<file path="config.mk">
export PLATFORM = asap7
export DESIGN_NAME = mips_register_file_flat
export DESIGN_NICKNAME = d
export VERILOG_FILES = /design/src/rtl/mips_register_file_pkg.sv /design/src/rtl/mips_register_file_if.sv /design/src/rtl/mips_register_file_read_port.sv /design/src/rtl/mips_register_file.sv /design/src/flat_wrapper.sv
export SDC_FILE = /design/constraint.sdc
export NUM_CORES = 1
export LEC_CHECK = 0
export BUFFER_PORTS_ARGS = -buffer_cell BUFx3_ASAP7_75t_R
export CELL_PAD_IN_SITES_DETAIL_PLACEMENT = 0
export CELL_PAD_IN_SITES_GLOBAL_PLACEMENT = 1
export CORE_MARGIN = 1.5
export CORE_UTILIZATION = 33
export CORNER = TC
export DETAILED_ROUTE_END_ITERATION = 7
export GPL_TIMING_DRIVEN = 0
export PLACE_DENSITY_LB_ADDON = 0.1
export REMOVE_ABC_BUFFERS = 1
export SYNTH_ARGS = -nofsm -noshare
export SYNTH_HDL_FRONTEND = slang
export SYNTH_SLANG_ARGS = --single-unit
export TNS_END_PERCENT = 20
</file>
<file path="constraint.sdc">
# times in ps, capacitances in fF
create_clock -name clock -period 770 [get_ports clock]
set_input_delay 38.5 -clock clock [delete_from_list [all_inputs] [get_ports clock]]
set_output_delay 38.5 -clock clock [all_outputs]
set_load 2 [all_outputs]
</file>
<file path="src/rtl/mips_register_file_pkg.sv">
// Shared types and sizes for the 16x16 MIPS-style register file.
// Optional feature macro: REGFILE_ZERO_REG_EN (register 0 hardwired to zero).
package regfile_pkg;
  localparam int DATA_W   = 16;
  localparam int ADDR_W   = 4;
  localparam int NUM_REGS = 16;

  localparam logic [ADDR_W-1:0] ZERO_REG = 4'd0;

  typedef logic [ADDR_W-1:0] reg_addr_t;
  typedef logic signed [DATA_W-1:0] reg_data_t;
endpackage

</file>
<file path="src/rtl/mips_register_file_if.sv">
// Register file bus: one write port, two combinational read ports.
// Optional feature macro: REGFILE_ZERO_REG_EN (no effect on this bus).
interface mips_register_file_if;
  import regfile_pkg::*;

  logic      WE;
  reg_data_t InData;
  reg_addr_t WrReg;
  reg_addr_t ReadA;
  reg_addr_t ReadB;
  reg_data_t OutA;
  reg_data_t OutB;

  modport master (
    output WE, InData, WrReg,
    output ReadA, ReadB,
    input  OutA, OutB
  );

  modport slave (
    input  WE, InData, WrReg,
    input  ReadA, ReadB,
    output OutA, OutB
  );
endinterface

</file>
<file path="src/rtl/mips_register_file_read_port.sv">
// Combinational 16:1 read mux with optional zero-register masking.
// Optional feature macro: REGFILE_ZERO_REG_EN.
module regfile_read_port
  import regfile_pkg::*;
(
  input  reg_data_t regs [NUM_REGS],
  input  reg_addr_t addr,
  output reg_data_t data
);

  // select the addressed register, forcing zero for register 0 if hardwired
  always_comb begin
    data = regs[addr];
`ifdef REGFILE_ZERO_REG_EN
    if (addr == ZERO_REG) data = '0;
`endif
  end

endmodule

</file>
<file path="src/rtl/mips_register_file.sv">
// Two-read, one-write register file, 16 x 16-bit flip-flop array.
// Optional feature macro: REGFILE_ZERO_REG_EN (register 0 hardwired to zero).
module mips_register_file
  import regfile_pkg::*;
(
  input logic           clock,
  input logic           reset,
  mips_register_file_if.slave rf
);

`ifdef REGFILE_ZERO_REG_EN
  localparam int FIRST_REG = 1;
`else
  localparam int FIRST_REG = 0;
`endif

  reg_data_t           regs [NUM_REGS];
  logic [NUM_REGS-1:0] wr_sel;

  // one-hot write decode gated by the write enable
  always_comb begin
    wr_sel = '0;
    for (int i = 0; i < NUM_REGS; i++)
      wr_sel[i] = rf.WE && (rf.WrReg == reg_addr_t'(i));
  end

  // register array: async clear, writable registers start at FIRST_REG
  always_ff @(posedge clock or posedge reset) begin
    if (reset) begin
      for (int i = 0; i < NUM_REGS; i++)
        regs[i] <= '0;
    end else begin
      for (int i = FIRST_REG; i < NUM_REGS; i++)
        if (wr_sel[i]) regs[i] <= rf.InData;
    end
  end

  regfile_read_port u_port_a (
    .regs (regs),
    .addr (rf.ReadA),
    .data (rf.OutA)
  );

  regfile_read_port u_port_b (
    .regs (regs),
    .addr (rf.ReadB),
    .data (rf.OutB)
  );

endmodule

</file>
<file path="src/flat_wrapper.sv">
// flat-port wrapper written by rule: the top's interface ports become plain ports
module mips_register_file_flat import regfile_pkg::*;
  (clock, reset, rf_WE, rf_InData, rf_WrReg, rf_ReadA, rf_ReadB, rf_OutA, rf_OutB);
  mips_register_file_if rf_i ();
  input logic clock;
  input logic reset;
  input wire logic [$bits(rf_i.WE)-1:0] rf_WE;
  input wire logic [$bits(rf_i.InData)-1:0] rf_InData;
  input wire logic [$bits(rf_i.WrReg)-1:0] rf_WrReg;
  input wire logic [$bits(rf_i.ReadA)-1:0] rf_ReadA;
  input wire logic [$bits(rf_i.ReadB)-1:0] rf_ReadB;
  output wire logic [$bits(rf_i.OutA)-1:0] rf_OutA;
  output wire logic [$bits(rf_i.OutB)-1:0] rf_OutB;
  assign rf_i.WE = rf_WE;
  assign rf_i.InData = rf_InData;
  assign rf_i.WrReg = rf_WrReg;
  assign rf_i.ReadA = rf_ReadA;
  assign rf_i.ReadB = rf_ReadB;
  assign rf_OutA = rf_i.OutA;
  assign rf_OutB = rf_i.OutB;
  mips_register_file u_core (.clock(clock), .reset(reset), .rf(rf_i));
endmodule
</file>
# After elaboration in Yosys (flattened, before gate mapping)

Index checks and enable logic that the tools add are counted.

Flip-flop bits (word level): 256
Input bits: 31
Output and inout port bits: 32

Eq/ne operators: 15
Bitwise operators: 2
Muxes and demuxes: 6
Order comparisons: 2
Reductions and logical operators: 17

Operators by type and width:

| kind                                          | count |
|---|---|
| binary-select mux 16 bit (select 4 bit)       | 2 |
| 2-to-1 mux 16 bit                             | 4 |
| == test 4 bit, second input constant          | 8 |
| == test 4 x 3 -> 1 bit, second input constant | 4 |
| logical AND 1 bit                             | 16 |
| >= comparator 5 bit, second input constant    | 2 |
| inverter 4 -> 5 bit                           | 2 |
| == test 4 x 2 -> 1 bit, second input constant | 2 |
| == test 4 x 1 -> 1 bit, second input constant | 1 |
| logical NOT 4 bit                             | 1 |

# Logic depth before layout (Yosys ltp)

Gate-level depths: netlist of the first run.

Depth after elaboration: 4
Gate-level depth with buffers: 7

# Modules after synthesis

Synthesis of the first run repeated with hierarchy kept, for this count alone.

Cell total of the unflattened synthesis: 2,092
Area total of the unflattened synthesis: 258.372 µm²

By module, submodules not included:

| module             | times used | area each (µm²) | cells each | seq. area each (µm²) |
|---|---|---|---|---|
| mips_register_file | 1          | 168.501         | 1,124      | 97.044 |
| regfile_read_port  | 2          | 44.936          | 484        | 0.000 |

# Worst setup path before layout of the first run

Ideal clock, no wire load.

Path kind: input to output
Start point: input rf_ReadA[1]
End point: output rf_OutA[0]
Cell stages on the path: 7
Setup slack: 526.3 ps
Arrival: 205.2 ps
Path through: BUFx6f > BUFx12f > BUFx12f > NAND2x1 > OA211x2 > OA33x2 > AND2x4

Word-level cells in the longest chain between the ends: 4

RTL lines:

| what                                                 | RTL line                           | text |
|---|---|---|
| start, declared                                      | flat_wrapper.sv:10                 | `input wire logic [$bits(rf_i.ReadA)-1:0] rf_ReadA;` |
| inverter 4 -> 5 bit (implied by the code)            | mips_register_file_read_port.sv:13 | `data = regs[addr];` |
| binary-select mux 16 bit (select 4 bit)              | mips_register_file_read_port.sv:13 |  |
| 2-to-1 mux 16 bit (implied by the code) (2 in a row) | mips_register_file_read_port.sv:13 |  |
| end, declared                                        | flat_wrapper.sv:12                 | `output wire logic [$bits(rf_i.OutA)-1:0] rf_OutA;` |

No other way between the ends. The select of a mux whose other input is x is not followed.

# Worst setup path in the final report of the first run

Start point: input rf_ReadA[1]
End point: output rf_OutA[2]

Same word-level chain as after synthesis.

==> results of run 1 <==
==> final timing paths <==
path	endpoint	startpoint	slack [ps]	depth (start not counted)
worst max-delay path	rf_OutA[2]	rf_ReadA[1]	316	6
worst min-delay path	u_core.regs[160]$_DFFE_PP0P_	rf_InData[0]	5	3
worst max register to register	u_core.regs[8]$_DFFE_PP0P_	u_core.regs[8]$_DFFE_PP0P_	633	2
worst min register to register	u_core.regs[34]$_DFFE_PP0P_	u_core.regs[34]$_DFFE_PP0P_	70	2
max in group asynchronous	u_core.regs[125]$_DFFE_PP0P_	reset	636	7
min in group asynchronous	u_core.regs[129]$_DFFE_PP0P_	reset	5	5
==> cell families after synthesis <==
logic type,share of synthesized area
AO/OA/AOI/OAI,0.274
buffers and inverters,0.101
AND/OR/NAND/NOR,0.219
flip-flops,0.407
other,0.000183
==> area by class of cell <==
cell class / instances / area (um^2) / area share
multi-input cells: 1147 / 117 / 0.444
clock buffers: 28 / 6.98 / 0.0264
inverters: 137 / 6.09 / 0.0230
clock inverters: 2 / 0.190 / 0.000716
repair buffers: 136 / 18.4 / 0.0696
well taps: 248 / 7.23 / 0.0273
tie cells: 256 / 11.2 / 0.0423
flip-flops and latches: 256 / 97.0 / 0.367
==> metal layers <==
layer / vias to the layer above / global-route usage / routed length, um
M6: 0 / 0 / 0
M1: 6116 / - / -
M3: 794 / 0.177 / 3220
M2: 10200 / 0.206 / 2750
M5: 0 / 0.00968 / 90
M4: 78 / 0.0118 / 349
M7: - / 0 / 0
==> power breakdown <==
group	switching (uW)	internal [uW]
sequential	82.9	479
combinational	167	239
clock	152	189
==> cells in the mapped netlist <==
master	instances	area [um^2]
AND2x4	32	4.67
OA21x2	256	26.1
OA33x2	64	9.33
NAND2x1	518	45.3
INVx2	2	0.117
OR5x1	6	0.700
INVx1	135	5.90
NAND3x1	1	0.160
TIEHIx1	1	0.0437
BUFx6f	13	1.90
OR4x1	3	0.306
BUFx2	90	6.56
OR3x1	4	0.350
BUFx3	36	3.15
OA211x2	256	29.9
OR4x2	2	0.233
DFFASRHQNx1	256	97.0
BUFx12f	22	5.77
BUFx4f	6	0.700
OR2x2	5	0.437
==> per-stage QoR <==
stage	power, uW	area (um^2)	utilization
floorplan	888	232	-
finish	1310	265	0.369
global placement	975	244	0.341
detailed placement	971	255	0.356
CTS	1310	265	0.369
global route	1350	265	0.369
==> worst max-delay path: cells and delay by family <==
family          cells  cell delay [ps]
simple gates        1               23
buf+inv             3              114
compound gates      2              122
==> summary.txt, run 1 <==
Run status
  • Status: finished clean

Cells and area
  • FILL cells: 3592
  • Final std cells w/o fill: 2210
  • Top Registers: u_core.regs (256)
  • Area growth syn-to-layout: 10.9%
  • Final #Nets: 1983
  • Leading cell type in the layout, fill and taps excluded: NAND2x1
  • Share of layout cells above drive strength 1: 0.401
  • ANT cells: 0
  • Most frequent cells in the layout: NAND2x1 (518), OA21x2 (256), OA211x2 (256), DFFASRHQNx1 (256), TIEHIx1 (256)
  • Max reg flops: 256
  • Biggest register: u_core.regs

Clocking
  • Cts repair resizes: 0
  • TritonCTS clock tree: built
  • Later-pin clock latency in the skew report: 88 ps
  • Root Buffer: BUFx8
  • H-tree depth: 1
  • CTS max path bufs: 3
  • # hold bufs at CTS: 28
  • Clock tree sinks: 256
  • Clk slew on worst S/H paths: 16 ps
  • Post-CTS setup buffers: 0
  • Number of buffers created by CTS: 18

Pwr
  • Cell area power density: 4940 nW/um^2
  • Leak: 0.196 uW
  • Maximum VDD drop: 1.97 mV

Detailed routing
  • Drt first pass iters: 4
  • Vias per cell: 7.79
  • Drt wl/cell: 2.90 um
  • Drt total wl: 6410 um
  • Drc violations: 0
  • Via count: 17200
  • Initial detailed-routing violation count: 497
  • Antenna-violating nets left: 0

Placed design
  • Port Buf Inserts: 62
  • DP HPWL: 3810 um
  • Worst slack at placement: 319 ps
  • Placer Congestion: 0.527
  • Placed insts: 2152

STA
  • Final worst path period need: 454 ps
  • Normalized max-slew margin: 0.195
  • Pin slew with the least headroom to its limit: 258 ps
  • Period utilization: 0.590
  • Post-route setup slack: 316 ps
  • Final hold slack: 4.77 ps
  • Fin. Hold Viols: 0
  • Fmax: 2.20 GHz
  • # setup viols final: 0
  • Slew Limit Fails: 0
  • Skew final: 0 ps
  • RSZ-0062 raised after global routing: false
  • Fin Setup TNS: 0 ps

GRT
  • Grt ovf: 0
  • First-pass GRT wire length: 9370 um
  • Vias in the first global route: 15100
  • Tot GR Track Use: 0.0834
  • Pin count of the biggest net entering global routing: 95

Worst setup path
  • Worst setup EP type: primary output
  • Critical Path RT: 732 ps
  • CP startpoint kind: input pin
  • Crit path kind: input pin to primary output
  • Crit path max-delay cell type: OA211x2
  • Data arrival time of the critical path: 416 ps
  • Critical-path cell list: BUFx8 -> BUFx24 -> OA211x2 -> OA33x2 -> AND2x4 -> BUFx3
  • Crit-path max FO: 90
  • Crit path largest cell delay: 79 ps

Floorplan
  • Vert. Die Dim: 29.9 um
  • Initial core utilization: 0.333
  • Die X: 29.9 um
  • Die Footprint: 894 um^2
  • I/O pin count: 63
  • # rows: 99
  • Core area: 717 um^2

Flow run
  • Max_cap viols: 0

Hold path
  • Hold Path Class: input pin to flop

Synthesis
  • Flops & latches, synth: 256
  • Post-synthesis cell type count: 20
  • Ys Warns: 1
  • Post-Syn Area: 239 um^2
  • Syn Inst Count: 1708
  • Mean Syn Cell Area: 0.140 um^2
  • Seq/Total Area, Yosys: 0.407
No activity file was read; power rests on OpenSTA's default activity.
==> run 2: changes to the inputs <==
==> constraint.sdc (replaced) <==
# times in ps, capacitances in fF
create_clock -name clock -period 450 [get_ports clock]
set_input_delay 22.5 -clock clock [delete_from_list [all_inputs] [get_ports clock]]
set_output_delay 22.5 -clock clock [all_outputs]
set_load 2 [all_outputs]
==> run 2 against run 1 <==
Net effect: clock power grew 71%; die area is the same; global-route usage barely moved; count of clock-buffer cells in the layout is the same; sequential power grew 71%; first-iteration DRC count shrank 1.8%; flip-flop and latch count stayed put; clock skew unchanged.
==> summary.txt, run 2 (synthesis gave the netlist of run 1 again) <==
Cells and area
  • Biggest register: u_core.regs
  • Top Registers: u_core.regs (256)
  • Final std cells w/o fill: 2220 (+0.45%)
  • Final #Nets: 1993 (+0.50%)
  • Max reg flops: 256 (unchanged)
  • Share of layout cells above drive strength 1: 0.404 (+0.00304)
  • Leading cell type in the layout, fill and taps excluded: NAND2x1
  • Most frequent cells in the layout: NAND2x1 (518), OA21x2 (256), OA211x2 (256), DFFASRHQNx1 (256), TIEHIx1 (256)
  • Util after Layout: 0.370 (+0.00102)
  • ANT cells: 0 (unchanged)
  • Fin area: 265 um^2 (+0.28%)
  • Area growth syn-to-layout: 11.2%

Floorplan
  • Die X: 29.9 um (unchanged)
  • Core area: 717 um^2 (unchanged)
  • # rows: 99 (unchanged)
  • Vert. Die Dim: 29.9 um (unchanged)
  • I/O pin count: 63 (unchanged)
  • Initial core utilization: 0.333 (unchanged)
  • Die Footprint: 894 um^2 (unchanged)

STA
  • Pin slew with the least headroom to its limit: 233 ps (-25.2 ps)
  • # setup viols final: 0 (unchanged)
  • Skew final: 0 ps (unchanged)
  • Fmax: 2.36 GHz
  • Slew Limit Fails: 0 (unchanged)
  • RSZ-0062 raised after global routing: false
  • Fin. Hold Viols: 0 (unchanged)
  • Period utilization: 0.940
  • Final hold slack: 9.32 ps (+4.55 ps)
  • Normalized max-slew margin: 0.273 (+0.0786)
  • Final worst path period need: 423 ps

Clocking
  • Post-CTS setup buffers: 0 (unchanged)
  • Root Buffer: BUFx8
  • # hold bufs at CTS: 38 (+36%)
  • Clock tree sinks: 256 (unchanged)
  • H-tree depth: 1 (unchanged)
  • CTS max path bufs: 3 (unchanged)
  • Clk slew on worst S/H paths: 15 ps (about the same)
  • Cts repair resizes: 0 (unchanged)
  • Number of buffers created by CTS: 18 (unchanged)
  • Later-pin clock latency in the skew report: 88 ps (about the same)
  • TritonCTS clock tree: built

GRT
  • Pin count of the biggest net entering global routing: 95 (unchanged)
  • Grt ovf: 0 (unchanged)
  • Tot GR Track Use: 0.0833 (-0.0000907)
  • Vias in the first global route: 15200 (+0.44%)
  • First-pass GRT wire length: 9370 um (unchanged)

Detailed routing
  • Drt total wl: 6420 um (+0.14%)
  • Vias per cell: 7.76 (-0.37%)
  • Antenna-violating nets left: 0 (unchanged)
  • M4 WL: 354 um (+1.4%)
  • M2 WL: 2750 um (-0.11%)
  • M3 wire length: 3230 um (+0.19%)
  • Drc violations: 0 (unchanged)
  • Drt first pass iters: 4 (unchanged)
  • Via count: 17200 (+0.081%)
  • Drt wl/cell: 2.89 um (-0.31%)
  • Initial detailed-routing violation count: 488 (-1.8%)

Hold path
  • Hold Path Class: input pin to flop

Placed design
  • DP HPWL: 3810 um (unchanged)
  • Placed insts: 2152 (unchanged)
  • Placer Congestion: 0.527 (unchanged)
  • Post-place instance area: 255 um^2 (unchanged)
  • Port Buf Inserts: 62 (unchanged)

Pwr
  • Internal: 1550 uW (+71%)
  • Clock power share: 0.260 (about the same)
  • Net switching power: 688 uW (+71%)
  • Leak: 0.196 uW (+0.35%)
  • Combinational share of power: 0.311 (about the same)
  • Maximum VDD drop: 3.30 mV (+67%)
  • Switching Share: 0.307 (about the same)
  • Cell area power density: 8440 nW/um^2 (+71%)
  • Register share of total power: 0.429 (about the same)

Worst setup path
  • Critical-path cell list: BUFx3 -> INVx2 -> BUFx12 -> OA211x2 -> OA33x2 -> AND2x4 -> BUFx3
  • Crit path largest cell delay: 83 ps (+4 ps)
  • Crit path max-delay cell type: INVx2
  • Worst setup EP type: primary output
  • Crit-path max FO: 65 (-28%)
  • Crit path top cell by count: BUFx3
  • Critical Path RT: 428 ps (-304 ps)
  • Crit path kind: input pin to primary output
  • CP startpoint kind: input pin
  • Data arrival time of the critical path: 401 ps (-15 ps)

Flow run
  • Max_cap viols: 0 (unchanged)

Run status
  • Status: finished clean
## run 2: final cells by class
type | instances | area, um^2
Fill cell | 3607 | 452
Multi-Input combinational cell | 1147 | 117
Sequential cell | 256 | 97.0
Timing Repair Buffer | 146 | 19.2
Tie cell | 256 | 11.2
Tap cell | 248 | 7.23
Clock buffer | 28 | 6.98
Inverter | 137 | 6.09
Clock inverter | 2 | 0.190
## run 2: layer usage
metal  global-route usage  part of all wire  vias up
M1                      -                 -     6136
M4                 0.0121             0.055       78
M6                      0                 0        0
M5                0.00986             0.014        0
M7                      0                 0        -
M2                  0.205              0.43    10300
M3                  0.176              0.50      745
## run 2: per-stage QoR
step | worst slack (ps) | total power, uW | TNS [ps]
floorplan | -279 | 1520 | -71405
global placement | -591 | 1670 | -148707
detailed placement | 30.9 | 1660 | 0
CTS | 30.8 | 2250 | 0
global route | 7.38 | 2320 | 0
finish | 26.9 | 2240 | 0
## run 2: critical path: cells and delay by family
| kind | cells | cell delay (ps) |
|---|---|---|
| AND/OR/NAND/NOR | 1 | 22 |
| buffers and inverters | 4 | 232 |
| AO/OA/AOI/OAI | 2 | 86 |
## run 2: power groups by stage
stage / Combinational [uW] / Clock [uW] / Sequential, uW
after CTS: 695 / 593 / 963
after global routing: 730 / 615 / 972
after floorplan: 546 / 0 / 973
after global placement: 678 / 0 / 991
after detailed placement: 686 / 0 / 975
final: 696 / 583 / 962
## run 2: path summary, 6_finish.rpt
check	cells after the start	endpoint	startpoint	slack (ps)
worst max-delay path	7	rf_OutA[12]	rf_ReadA[0]	27
worst min-delay path	4	u_core.regs[156]$_DFFE_PP0P_	rf_WrReg[3]	9
worst max register to register	2	u_core.regs[0]$_DFFE_PP0P_	u_core.regs[0]$_DFFE_PP0P_	313
worst min register to register	2	u_core.regs[226]$_DFFE_PP0P_	u_core.regs[226]$_DFFE_PP0P_	70
max in group asynchronous	7	u_core.regs[125]$_DFFE_PP0P_	reset	342
min in group asynchronous	6	u_core.regs[2]$_DFFE_PP0P_	reset	14
==> run 3: changes to the inputs <==
--- a/config.mk
+++ b/config.mk
@@ -14,6 +14,7 @@
 export DETAILED_ROUTE_END_ITERATION = 7
 export GPL_TIMING_DRIVEN = 0
 export PLACE_DENSITY_LB_ADDON = 0.1
+export RECOVER_POWER = 100
 export REMOVE_ABC_BUFFERS = 1
 export SYNTH_ARGS = -nofsm -noshare
 export SYNTH_HDL_FRONTEND = slang
==> run 3 against run 2 <==
Net effect: the run now ends with slew limit unresolved; highest routed layer unchanged; combinational power is 2% lower; non-clock buffer count stayed put; hold slack worse by 3.8 ps; clock skew stayed put; register-to-register slack worse by 2 ps; sequential power hardly changed.
==> summary.txt, run 3 (synthesis gave the netlist of run 1 again) <==
STA
  • Pin slew with the least headroom to its limit: 362 ps (+129 ps)
  • Normalized max-slew margin: -0.131 (-0.405)
  • RSZ-0062 raised after global routing: false
  • Slew Limit Fails: 64 (+64)
  • Final worst path period need: 428 ps (+4.64 ps)
  • Fmax: 2.34 GHz (-1.1%)
  • Post-route setup slack: 22.3 ps (-4.64 ps)
  • Period utilization: 0.950 (+0.0103)
  • Skew final: 0 ps (unchanged)
  • # setup viols final: 0 (unchanged)
  • Fin. Hold Viols: 0 (unchanged)

Floorplan
  • # rows: 99 (unchanged)
  • Vert. Die Dim: 29.9 um (unchanged)
  • Core area: 717 um^2 (unchanged)
  • Die X: 29.9 um (unchanged)
  • I/O pin count: 63 (unchanged)
  • Die Footprint: 894 um^2 (unchanged)
  • Initial core utilization: 0.333 (unchanged)

GRT
  • Pin count of the biggest net entering global routing: 95 (unchanged)
  • First-pass GRT wire length: 9370 um (unchanged)
  • Vias in the first global route: 15200 (unchanged)
  • Tot GR Track Use: 0.0833 (unchanged)
  • Grt ovf: 0 (unchanged)

Worst setup path
  • Worst r2r src: u_core.regs[20]$_DFFE_PP0P_
  • Worst setup path start: rf_ReadB[0]
  • R2r endpoint: u_core.regs[20]$_DFFE_PP0P_
  • Worst setup EP type: primary output
  • Critical Path RT: 428 ps (about the same)
  • R2R cell count: 2 (unchanged)
  • Data arrival time of the critical path: 405 ps (+5 ps)
  • Crit-path max FO: 65 (unchanged)
  • Worst reg2reg setup slack: 311 ps (-2 ps)
  • CP startpoint kind: input pin
  • CP endpoint: rf_OutB[3]
  • Crit path kind: input pin to primary output

Clocking
  • H-tree depth: 1 (unchanged)
  • Later-pin clock latency in the skew report: 87 ps (about the same)
  • Cts repair resizes: 0 (unchanged)
  • Post-CTS setup buffers: 0 (unchanged)
  • TritonCTS clock tree: built
  • Number of buffers created by CTS: 18 (unchanged)
  • CTS max path bufs: 3 (unchanged)
  • # hold bufs at CTS: 38 (unchanged)
  • Clk slew on worst S/H paths: 17 ps (about the same)
  • Root Buffer: BUFx8
  • Clock tree sinks: 256 (unchanged)

Cells and area
  • Max reg flops: 256 (unchanged)
  • Biggest register: u_core.regs
  • Top Registers: u_core.regs (256)
  • Area taken by multi-input logic gates: 117 um^2 (about the same)
  • Leading cell type in the layout, fill and taps excluded: NAND2x1
  • FILL cells: 3663 (+1.6%)
  • Final #Nets: 1993 (unchanged)
  • Register area: 97.0 um^2 (unchanged)
  • Area growth syn-to-layout: 8.67%
  • Share of layout cells above drive strength 1: 0.402 (-0.00203)
  • Util after Layout: 0.362 (-0.00839)
  • Fin area: 259 um^2 (-2.3%)
  • Final std cells w/o fill: 2220 (unchanged)
  • Most frequent cells in the layout: NAND2x1 (518), OA21x2 (256), OA211x2 (256), DFFASRHQNx1 (256), TIEHIx1 (256)
  • ANT cells: 0 (unchanged)

Run status
  • Failing checks: slew limit
  • Status: finished, violations left

Detailed routing
  • M4 WL: 367 um (+3.7%)
  • M2 WL: 2740 um (-0.33%)
  • Drt first pass iters: 4 (unchanged)
  • M3 wire length: 3220 um (-0.28%)
  • Drt total wl: 6410 um (about the same)
  • Initial detailed-routing violation count: 498 (+2.0%)
  • Via count: 17200 (-0.31%)
  • Drt wl/cell: 2.89 um (about the same)
  • Vias per cell: 7.74 (-0.31%)
  • Drc violations: 0 (unchanged)
  • Antenna-violating nets left: 0 (unchanged)

Flow run
  • Max_cap viols: 0 (unchanged)

Pwr
  • Cell area power density: 8580 nW/um^2 (+1.6%)
  • Maximum VDD drop: 3.28 mV (-0.65%)
  • Leak: 0.179 uW (-8.7%)
  • Total power: 2230 uW (-0.67%)

Hold path
  • Hold Path Class: input pin to flop
  • Worst Hold Path Cells: 4 (unchanged)

Placed design
  • Placed insts: 2152 (unchanged)
  • Port Buf Inserts: 62 (unchanged)
  • Placer Congestion: 0.527 (unchanged)
  • Post-place instance area: 255 um^2 (unchanged)
  • Worst slack at placement: 30.9 ps (unchanged)
  • DP HPWL: 3810 um (unchanged)
[run 3: changes by cell type in the layout (fill, tap and decap cells not counted), moves of 2 or more]
cell / change
OR4x1: +2
BUFx24: -4
BUFx10: -18
OR4x2: -2
BUFx3: -21
INVx1: +2
BUFx2: +61
BUFx16f: -2
BUFx6f: -15
[run 3: per-stage QoR]
| step | hold slack (ps) | TNS (ps) |
|---|---|---|
| 3_3_place_gp | 67.2 | -148707 |
| 3_5_place_dp | 43.3 | 0 |
| 4_1_cts | 2.99 | 0 |
| 2_1_floorplan | 33.2 | -71405 |
| 5_1_grt | 0.967 | 0 |
| 6_report | 5.49 | 0 |
[run 3: power by group]
group	total (uW)	leakage, uW	switching [uW]	internal (uW)
Clock	582	0.0109	259	323
Combinational	681	0.119	284	397
Sequential	962	0.0495	142	820
[run 3: how the worst min path moves through the flow]
stage	slack [ps]	to	startpoint
global placement	67	u_core.regs[75]$_DFFE_PP0P_	rf_InData[11]
global route	1	u_core.regs[220]$_DFFE_PP0P_	rf_WrReg[3]
CTS	3	u_core.regs[159]$_DFFE_PP0P_	rf_WrReg[3]
finish	5	u_core.regs[220]$_DFFE_PP0P_	rf_WrReg[3]
floorplan	33	u_core.regs[0]$_DFFE_PP0P_	rf_InData[0]
detailed placement	43	u_core.regs[34]$_DFFE_PP0P_	reset
[run 3: final cells by class]
cell class | instances | area share
Multi-Input combinational cell | 1147 | 0.453
Sequential cell | 256 | 0.374
Timing Repair Buffer | 146 | 0.0512
Tie cell | 256 | 0.0432
Tap cell | 248 | 0.0279
Clock buffer | 28 | 0.0269
Inverter | 137 | 0.0233
Clock inverter | 2 | 0.000731
[run 3: worst max-delay path, cell delays in order]
cell and delay (ps):
BUFx3 74, INVx2 77, BUFx3 61, OA211x2 55, OA33x2 44, AND2x4 22, BUFx2 21
[run 3: layer usage]
metal  vias to the layer above  share of wire  global-route usage
M3                         757           0.50               0.176
M4                          77          0.057              0.0121
M6                           0              0                   0
M2                       10200           0.43               0.205
M1                        6136              -                   -
M7                           -              0                   0
M5                           0          0.014             0.00986
